==> src/rtl/fc_12_pkg.sv <==
// Shared BNN fully-connected constants and the binary-signed multiply helper.
package fc_12_pkg;

    localparam int N_LANES = 12;
    localparam int N_BEATS = 16;
    localparam int N_W     = N_LANES * N_BEATS;
    localparam int DW      = 32;
    localparam int CNT_W   = $clog2(N_BEATS);

    // A weight bit of 1 passes x through; a weight bit of 0 negates it (wrap-around).
    function automatic logic signed [DW-1:0] bin_mul(input logic sel, input logic signed [DW-1:0] x);
        return sel ? x : -x;
    endfunction

endpackage

==> src/rtl/fc_lane_sum.sv <==
// Combinational signed partial sum of one beat: 12 lanes, each multiplied by +1 or -1.
module fc_lane_sum
    import fc_12_pkg::*;
(
    input  logic signed [DW-1:0]      i_din [N_LANES],
    input  logic        [N_LANES-1:0] i_w,
    output logic signed [DW-1:0]      o_partial
);

    always_comb begin
        // NOTE: blocking assignments in combinational logic; the running sum must update within the loop.
        o_partial = '0;
        for (int j = 0; j < N_LANES; j++) begin
            o_partial = o_partial + bin_mul(i_w[j], i_din[j]);
        end
    end

endmodule

==> src/rtl/fc_12.sv <==
// Binary-weight fully-connected neuron: serial weight load, 16-beat x 12-lane signed dot product.
module fc_12
    import fc_12_pkg::*;
(
    input  logic                 clk,
    input  logic                 rstn,
    input  logic                 ivalid,
    input  logic signed [DW-1:0] din_0,
    input  logic signed [DW-1:0] din_1,
    input  logic signed [DW-1:0] din_2,
    input  logic signed [DW-1:0] din_3,
    input  logic signed [DW-1:0] din_4,
    input  logic signed [DW-1:0] din_5,
    input  logic signed [DW-1:0] din_6,
    input  logic signed [DW-1:0] din_7,
    input  logic signed [DW-1:0] din_8,
    input  logic signed [DW-1:0] din_9,
    input  logic signed [DW-1:0] din_10,
    input  logic signed [DW-1:0] din_11,
    input  logic                 weight,
    input  logic                 weight_en,
    output logic                 ovalid,
    output logic signed [DW-1:0] dout
);

    logic        [N_W-1:0]     r_w;
    logic        [CNT_W-1:0]   r_cnt;
    logic signed [DW-1:0]      r_acc;
    logic signed [DW-1:0]      r_dout;
    logic                      r_ovalid;

    logic signed [DW-1:0]      w_din [N_LANES];
    logic        [N_LANES-1:0] w_slice;
    logic signed [DW-1:0]      w_partial;
    logic signed [DW-1:0]      w_sum;

    assign w_din[0]  = din_0;
    assign w_din[1]  = din_1;
    assign w_din[2]  = din_2;
    assign w_din[3]  = din_3;
    assign w_din[4]  = din_4;
    assign w_din[5]  = din_5;
    assign w_din[6]  = din_6;
    assign w_din[7]  = din_7;
    assign w_din[8]  = din_8;
    assign w_din[9]  = din_9;
    assign w_din[10] = din_10;
    assign w_din[11] = din_11;

    // Beat k uses weights k*12 .. k*12+11.
    assign w_slice = r_w[int'(r_cnt) * N_LANES +: N_LANES];
    assign w_sum   = r_acc + w_partial;

    fc_lane_sum u_lane_sum (
        .i_din     (w_din),
        .i_w       (w_slice),
        .o_partial (w_partial)
    );

    always_ff @(posedge clk or negedge rstn) begin
        // NOTE: the weight register is a flop array, not a RAM, so it takes the async reset like everything else.
        if (!rstn) begin
            r_w      <= '0;
            r_cnt    <= '0;
            r_acc    <= '0;
            r_dout   <= '0;
            r_ovalid <= 1'b0;
        end else begin
            r_ovalid <= 1'b0;
            if (weight_en) begin
                r_w   <= {weight, r_w[N_W-1:1]};
                r_cnt <= '0;
                r_acc <= '0;
            end else if (ivalid) begin
                if (r_cnt == CNT_W'(N_BEATS - 1)) begin
                    r_dout   <= w_sum;
                    r_ovalid <= 1'b1;
                    r_acc    <= '0;
                    r_cnt    <= '0;
                end else begin
                    r_acc <= w_sum;
                    r_cnt <= r_cnt + 1'b1;
                end
            end
        end
    end

    assign ovalid = r_ovalid;
    assign dout   = r_dout;

endmodule

==> config.mk <==
export PLATFORM = ihp-sg13g2
export DESIGN_NAME = fc_12
export DESIGN_NICKNAME = d
export VERILOG_FILES = /design/src/rtl/fc_12_pkg.sv /design/src/rtl/fc_lane_sum.sv /design/src/rtl/fc_12.sv
export SDC_FILE = /design/constraint.sdc
export NUM_CORES = 1
export LEC_CHECK = 0
export BUFFER_PORTS_ARGS = -buffer_cell sg13g2_buf_2
export CAP_MARGIN = 0
export CORE_UTILIZATION = 50
export DETAILED_ROUTE_END_ITERATION = 6
export PLACE_DENSITY_LB_ADDON = 0.3
export SLEW_MARGIN = 20
export SYNTH_ARGS = -nofsm -noshare
export SYNTH_HDL_FRONTEND = slang
export SYNTH_HIERARCHICAL = 1
export SYNTH_SLANG_ARGS = --single-unit
==> constraint.sdc <==
create_clock -name clk -period 7.4 [get_ports clk]
set_input_delay 1.11 -clock clk [delete_from_list [all_inputs] [get_ports clk]]
set_output_delay 1.11 -clock clk [all_outputs]
set_load 0.02 [all_outputs]
==> results.py, run 1 <==
metrics = {
    "status": {
        "run_status": "finished clean",
    },
    "placement": {
        "dp_slack_ns": -0.0977,
        "io_buffer_count": 421,
        "dpl.hpwl_um": 135000,
        "place.gp.congestion": 0.589,
    },
    "synth": {
        "syn_area_um2": 63500,
        "ys_types": 36,
        "ys_seq_area_share_pct": 20.1,
        "ys_ff_latch": 261,
        "syn-instance-count": 4950,
        "syn-mean-instance-area_um2": 12.8,
        "ys_warn_count": 4,
        "synth_flop_cell": "dfrbpq_1",
        "synth_nets": 5339,
    },
    "cells_and_area": {
        "mostFrequentLayoutCells": "xnor2_1 (752), nor2_1 (481), buf_2 (460), nand2_1 (387), o21ai_1 (377)",
        "fill_cells": 7204,
        "fin_nets": 5617,
        "multi_input_comb_area_um2": 45900,
        "final_common_cell": "xnor2_1",
        "drive_gt1_share_pct": 10.5,
        "n_antenna_cell": 0,
        "area_delta_synth_final_pct": 7.56,
        "register_area_um2": 12800,
    },
    "cts": {
        "clk_latency_ns": 0.27,
        "numCtsBuffers": 42,
        "clockBufferDepth": 3,
        "htree_num_levels": 3,
        "hold_buffers": 0,
        "cts.sinks": 261,
        "cts.root.buffer_cell": "buf_16",
        "clk_pin_slew_ns": 0.03,
        "cts_tree": "done",
    },
    "detailed_routing": {
        "drtIter0Drc": 2186,
        "drc": 0,
        "wl_per_cell_um": 29.9,
        "drt_first_pass_iters": 5,
        "vias_per_cell": 6.55,
        "wirelength_um": 157000,
        "ant_nets": 0,
        "num_vias": 34300,
    },
    "timing": {
        "period_share_pct": 93.5,
        "holdWs_ns": 0.280,
        "relSlewSlack_pct": 77.9,
        "worst_pin_slew_ns": 0.553,
        "finalSetupViolCount": 0,
        "drv_fanout": 0,
        "drv_slew": 0,
        "fin_crit_ns": 6.92,
        "skew_ns": 0.00757,
        "max_freq_ghz": 0.145,
        "worst_slack_ns": 0.481,
        "finalHoldViolations": 0,
    },
    "worst_setup_path": {
        "endpoint": "r_acc[31]",
        "critPathCaptureType": "register",
        "required_ns": 7.55,
        "cp.arrival_ns": 7.07,
        "r2r_cells": 46,
        "critical_path_class": "in -> reg",
        "crit_path_start": "din_0[0]",
        "slowest_delay_ns": 0.27,
        "critical_path.slowest_cell": "a221oi_1",
        "path_max_fanout": 8,
        "r2r_setup_slack_ns": 0.49,
        "cp-start-kind": "primary input",
        "crit_path_frequent_cell": "buf_1",
        "r2r_end": "r_acc[31]",
        "r2r_start": "r_cnt[1]",
    },
    "global_route": {
        "grt_start_max_net_pins": 9,
        "grt_pass1_wl_um": 230000,
        "grtUsagemetal3_pct": 21.5,
        "antenna_found_initial": 2,
        "use_metal4_pct": 0.469,
        "use_metal2_pct": 29.8,
        "grt_pass1_vias": 32700,
        "gr-usage-all-layers_pct": 12.8,
        "grt-ovfl-total": 0,
        "top_usage_layer": "Metal2",
    },
    "die": {
        "ioPinCount": 422,
        "rows": 93,
        "fp.dieArea_um2": 153000,
        "core_area_um2": 125000,
        "start_util_pct": 50.8,
        "die_y_um": 391,
        "die_w_um": 391,
        "nWellTaps": 0,
    },
    "hold_path": {
        "hold_path_depth": 2,
        "hold_path.class": "reg -> reg",
    },
    "job": {
        "max-cap-violations": 0,
    },
}
## state kept, by name (all words and copies together) (netlist names)
signal,count
ovalid,1
r_w,192
r_acc,32
r_cnt,4
dout,32
## worst min-delay path by stage
stage                         start        end
after floorplan           r_acc[18]  r_acc[18]
after global placement      dout[9]    dout[9]
after detailed placement   dout[30]   dout[30]
after CTS                  dout[30]   dout[30]
after global routing       dout[24]   dout[24]
final                      dout[25]   dout[25]
## final cells by class
type / instances / area share, %
Sequential cell: 261 / 18.7
Timing Repair Buffer: 744 / 9.40
Clock buffer: 50 / 3.29
Inverter: 173 / 1.38
Multi-Input combinational cell: 4006 / 67.2
## what timing repair did
action,in CTS,in global routing
gates resized for setup,0,16
endpoints found under the setup margin,0,22
setup buffers,0,79
## through the flow
stage	util, %	instances	area [um2]	TNS, ns
finish	54.6	5234	68300	0
floorplan	-	4950	63500	0
CTS	53.9	5155	67500	0
detailed placement	52.2	5105	65200	-0.449
global route	54.6	5234	68300	-0.00573
global placement	52.2	5105	65200	0
## per-layer routing
| metal | wire [um] | up-vias |
|---|---|---|
| Metal3 | 72200 | 1024 |
| Metal1 | - | 17400 |
| Metal4 | 7300 | 12 |
| Metal2 | 77100 | 15800 |
| Metal5 | 96 | - |
## synth_stat cells, types with 86 or more instances
cell | instances | area share, %
xnor2_1 | 752 | 17
nor2_1 | 482 | 5.5
buf_1 | 444 | 5.1
nand2_1 | 387 | 4.4
o21ai_1 | 377 | 5.4
a21oi_1 | 325 | 4.6
dfrbpq_1 | 261 | 20
xor2_1 | 252 | 5.8
mux2_1 | 219 | 6.3
inv_1 | 173 | 1.5
and2_1 | 133 | 1.9
nor3_1 | 131 | 1.9
a21o_1 | 111 | 2.2
a221oi_1 | 88 | 2.0
nand3_1 | 86 | 1.2
or2_1 | 86 | 1.2
## worst max-delay path, delay by kind of cell
| kind | cells | cell delay (ns) |
|---|---|---|
| AOI/OAI and AO/OA | 16 | 2.22 |
| xor gates and xnor gates | 6 | 1.06 |
| buffers and inverters | 9 | 1.19 |
| and+or+nand+nor | 10 | 1.45 |
## logic make-up after synthesis
family | share of synthesized area (%)
buf+inv | 7.64
mux | 9.38
simple gates | 24.7
compound gates | 15.1
xor+xnor | 23.0
flops | 20.1
Power of run 1 is not shown: default switching activity piles up to over one toggle a cycle in this logic, so the estimate is an artifact.
==> inputs of run 2 (changes only) <==
- clock period: 7.4 -> 7.9 ns (I/O delays scaled with it)
==> run 2 against run 1 <==
  * Design area down 1.2%
  * Non-clock buffer count down 81
  * Count of clock-buffer cells in the layout unchanged
  * Register-to-register slack better by 0.18 ns
  * Die area unchanged
  * Cell count down 1.5%
  * Wire length down 1.3%
  * Critical path depth up 3
  * Via count down 1.4%
  * Hold slack worse by 0.0018 ns
  * Global-route usage down 0.13 points
  * Critical endpoint is now dout[28]
  * Largest cell class unchanged
==> results.py, run 2 (same netlist as run 1, synthesis figures left out) <==
metrics = {
    "cells_and_area": {
        "fill_cells": 7195,
        "mostFrequentLayoutCells": "xnor2_1 (752), nor2_1 (482), buf_2 (426), nand2_1 (387), o21ai_1 (377)",
        "largest_reg_flops": 192,
        "fin_nets": 5536,
        "top_register": "r_w",
        "drive_gt1_share_pct": 9.64,
        "final_common_cell": "xnor2_1",
        "multi_input_comb_area_um2": 45800,
        "area_delta_synth_final_pct": 6.22,
        "n_antenna_cell": 0,
        "register_area_um2": 12800,
    },
    "detailed_routing": {
        "routed-wl-metal3_um": 71200,
        "num_vias": 33800,
        "wl_metal4_um": 7480,
        "ant_nets": 0,
        "wirelength_um": 155000,
        "wl_per_cell_um": 30.0,
        "wl_metal2_um": 75600,
        "drtIter0Drc": 1891,
        "vias_per_cell": 6.56,
        "drt_first_pass_iters": 5,
        "drc": 0,
    },
    "status": {
        "run_status": "finished clean",
    },
    "global_route": {
        "gr-usage-all-layers_pct": 12.6,
        "grt_pass1_vias": 32400,
        "antenna_found_initial": 1,
        "grt_pass1_wl_um": 228000,
        "grt_start_max_net_pins": 9,
        "grt-ovfl-total": 0,
    },
    "worst_setup_path": {
        "required_ns": 8.04,
        "path_max_fanout": 8,
        "slowest_delay_ns": 0.35,
        "critical_path.slowest_cell": "xor2_1",
        "crit_path_frequent_cell": "a221oi_1",
        "cp-start-kind": "register",
        "cp.arrival_ns": 7.37,
        "critPathCaptureType": "register",
        "critical_path_class": "reg -> reg",
    },
    "cts": {
        "cts.sinks": 261,
        "cts.root.buffer_cell": "buf_16",
        "htree_num_levels": 3,
        "numCtsBuffers": 42,
        "clockBufferDepth": 3,
        "clk_latency_ns": 0.27,
        "clk_pin_slew_ns": 0.03,
        "hold_buffers": 0,
        "cts_tree": "done",
    },
    "timing": {
        "drv_fanout": 0,
        "skew_ns": 0.00850,
        "period_share_pct": 91.6,
        "finalHoldViolations": 0,
        "worst_pin_slew_ns": 0.775,
        "setup_tns_ns": 0,
        "finalSetupViolCount": 0,
        "max_freq_ghz": 0.138,
        "drv_slew": 0,
        "grt_setup_unrepaired": "no",
        "fin_crit_ns": 7.23,
        "relSlewSlack_pct": 69.1,
    },
    "die": {
        "fp.dieArea_um2": 153000,
        "core_area_um2": 125000,
        "die_w_um": 391,
        "rows": 93,
        "start_util_pct": 50.8,
        "ioPinCount": 422,
        "nWellTaps": 0,
        "die_y_um": 391,
    },
    "placement": {
        "io_buffer_count": 421,
        "dpl.hpwl_um": 134000,
        "place.gp.congestion": 0.596,
    },
    "job": {
        "max-cap-violations": 0,
    },
    "hold_path": {
        "hold_path.class": "reg -> reg",
    },
}
-- run 2: changes by cell type in the layout (fill, tap and decap cells not counted), sizes merged --
cell  previous run  this run
buf            794       713
-- run 2: through the flow --
step	worst slack, ns	hold WS, ns	instances	area, um2	util, %
2_1_floorplan	1.59	0.282	4950	63500	-
6_report	0.667	0.278	5153	67400	53.9
4_1_cts	0.618	0.284	5145	67300	53.8
3_3_place_gp	0.690	0.273	5095	65100	52.0
5_1_grt	0.0406	0.297	5153	67400	53.9
3_5_place_dp	0.488	0.275	5095	65100	52.0
-- run 2: cell type report --
type                       count  area share [%]
multi-input combinational   4006            68.0
timing repair buffer         663            8.32
inverter                     173            1.40
sequential                   261            19.0
clock buffer                  50            3.33
-- run 2: final timing paths --
| kind | from | end | slack [ns] | depth (start not counted) |
|---|---|---|---|---|
| min reg2reg | dout[19] | dout[19] | 0.28 | 2 |
| min | dout[19] | dout[19] | 0.28 | 2 |
| max | r_cnt[2] | dout[28] | 0.67 | 44 |
| max reg2reg | r_cnt[2] | dout[28] | 0.67 | 44 |
| max in group asynchronous | rstn | r_w[128] | 5.52 | 6 |
| min in group asynchronous | rstn | r_w[118] | 1.15 | 1 |
-- run 2: repair_timing --
item / 4_1_cts / 5_1_grt
setup endpoints to repair: 0 / 7
setup buffers: 0 / 8
endpoints found under the hold margin: 0 / 0
resized for setup: 0 / 2
-- run 2: critical path: cells and delay by family (launching register included) --
family                    cells  cell delay, ns
and+or+nand+nor              13            1.76
muxes                         1            0.16
buffers and inverters        10            1.70
DFF                           1            0.27
xor gates and xnor gates      6            1.14
AOI/OAI and AO/OA            14            2.08
-- run 2: routing by layer --
metal	track usage [%]	vias to the layer above	share of wire, %
Metal5	0	-	0.17
Metal4	0.540	20	4.8
Metal3	21.3	1000	46
Metal2	29.4	15500	49
Metal1	-	17300	-
Power of run 2 is left out for the same reason.
==> inputs of run 3 (changes only) <==
- CORE_MARGIN: unset -> 35
- CTS_BUF_LIST: unset -> sg13g2_buf_4 sg13g2_buf_8 sg13g2_buf_16
==> run 3 against run 2 <==
  * Register-to-register slack worse by 0.03 ns
  * Fmax decreased by 2.1%
  * Sequential share of layout area is essentially flat
  * Via count is 0.16% lower
  * Hold slack hardly changed
  * Wire length grew 4.2%
  * Setup slack lost 0.15 ns
  * Non-clock buffer count is 8 lower
  * Largest cell class unchanged
  * Highest routed layer unchanged
==> results.py, run 3 (same netlist as run 1, synthesis figures left out) <==
metrics = {
    "cells_and_area": {
        "fin_nets": 5528,
        "fill_cells": 7246,
        "final_common_cell": "xnor2_1",
        "largest_reg_flops": 192,
        "final-instance-count-excl-fill": 5146,
        "mostFrequentLayoutCells": "xnor2_1 (752), nor2_1 (482), buf_2 (435), nand2_1 (387), o21ai_1 (377)",
        "utilization_pct": 53.8,
        "area_delta_synth_final_pct": 6.24,
        "drive_gt1_share_pct": 9.93,
        "top_register": "r_w",
    },
    "worst_setup_path": {
        "required_ns": 8.05,
        "slowest_delay_ns": 0.53,
        "cp-start-kind": "primary input",
        "cp.arrival_ns": 7.53,
        "critical_path.slowest_cell": "nand4_1",
        "critPathCaptureType": "register",
        "critical_path_class": "in -> reg",
        "path_max_fanout": 7,
    },
    "global_route": {
        "grt_start_max_net_pins": 9,
        "antenna_found_initial": 4,
        "grt_pass1_vias": 32300,
        "grt-ovfl-total": 0,
        "gr-usage-all-layers_pct": 10.9,
        "grt_pass1_wl_um": 233000,
    },
    "die": {
        "rows": 93,
        "core_area_um2": 125000,
        "nWellTaps": 0,
        "fp.dieArea_um2": 182000,
        "die_y_um": 426,
        "die_w_um": 426,
        "ioPinCount": 422,
        "start_util_pct": 50.7,
    },
    "timing": {
        "holdWs_ns": 0.279,
        "period_share_pct": 93.5,
        "finalHoldViolations": 0,
        "max_freq_ghz": 0.135,
        "finalSetupViolCount": 0,
        "drv_slew": 0,
        "drv_fanout": 0,
        "worst_pin_slew_ns": 0.627,
        "skew_ns": 0.00710,
        "fin_crit_ns": 7.38,
        "relSlewSlack_pct": 75.0,
    },
    "detailed_routing": {
        "num_vias": 33700,
        "wirelength_um": 161000,
        "drc": 0,
        "wl_per_cell_um": 31.3,
        "ant_nets": 0,
        "drtIter0Drc": 2035,
        "vias_per_cell": 6.55,
        "drt_first_pass_iters": 5,
    },
    "placement": {
        "placed_cells": 5074,
        "dpl.hpwl_um": 140000,
        "io_buffer_count": 421,
        "place.gp.congestion": 0.609,
    },
    "cts": {
        "clockBufferDepth": 3,
        "cts_tree": "done",
        "cts.sinks": 261,
        "clk_pin_slew_ns": 0.02,
        "cts.root.buffer_cell": "buf_16",
        "numCtsBuffers": 42,
        "htree_num_levels": 3,
        "clk_latency_ns": 0.27,
    },
    "status": {
        "run_status": "finished clean",
    },
    "hold_path": {
        "hold_path.class": "reg -> reg",
    },
    "job": {
        "max-cap-violations": 0,
    },
}
-- run 3: what timing repair did --
action / 4_1_cts / 5_1_grt
endpoints found under the setup margin: 0 / 20
setup buffers: 0 / 21
hold buffers: 0 / 0
gates resized for setup: 0 / 3
-- run 3: metrics by stage --
stage	setup slack (ns)	cell area, um2	setup TNS (ns)
after global routing	-0.0531	67400	-0.117
after CTS	0.330	67200	0
after detailed placement	0.333	64900	0
after global placement	0.514	64900	0
after floorplan	1.59	63500	0
final	0.516	67400	0
-- run 3: cell type report --
cell class,instances,area (um2),share of cell area [%]
multi-input combinational,4006,45800,68.0
sequential,261,12800,19.0
timing repair buffer,655,5610,8.33
clock buffer,50,2250,3.33
inverter,173,943,1.40
antenna,1,5.44,0.00807
-- run 3: critical path, delay by kind of cell --
kind / cells / cell delay, ns
buffers and inverters: 4 / 0.42
AO/OA/AOI/OAI: 12 / 2.18
XOR/XNOR: 5 / 0.93
AND/OR/NAND/NOR: 12 / 2.82
-- run 3: worst paths after layout --
kind,start,to,slack [ns],depth (start not counted)
worst max-delay path,din_5[0],r_acc[31],0.52,33
worst min-delay path,dout[4],dout[4],0.28,2
worst max register to register,r_cnt[1],r_acc[31],0.64,38
worst min register to register,dout[4],dout[4],0.28,2
max in group asynchronous,rstn,r_acc[29],5.14,8
min in group asynchronous,rstn,r_w[152],1.31,2
-- run 3: per-layer routing --
layer / global-route usage [%] / routed length, um / up-vias
Metal5: 0 / 168 / -
Metal4: 0.229 / 6810 / 16
Metal3: 18.7 / 74800 / 956
Metal2: 25.3 / 79300 / 15500
Metal1: - / - / 17300
Power of run 3 is left out for the same reason.
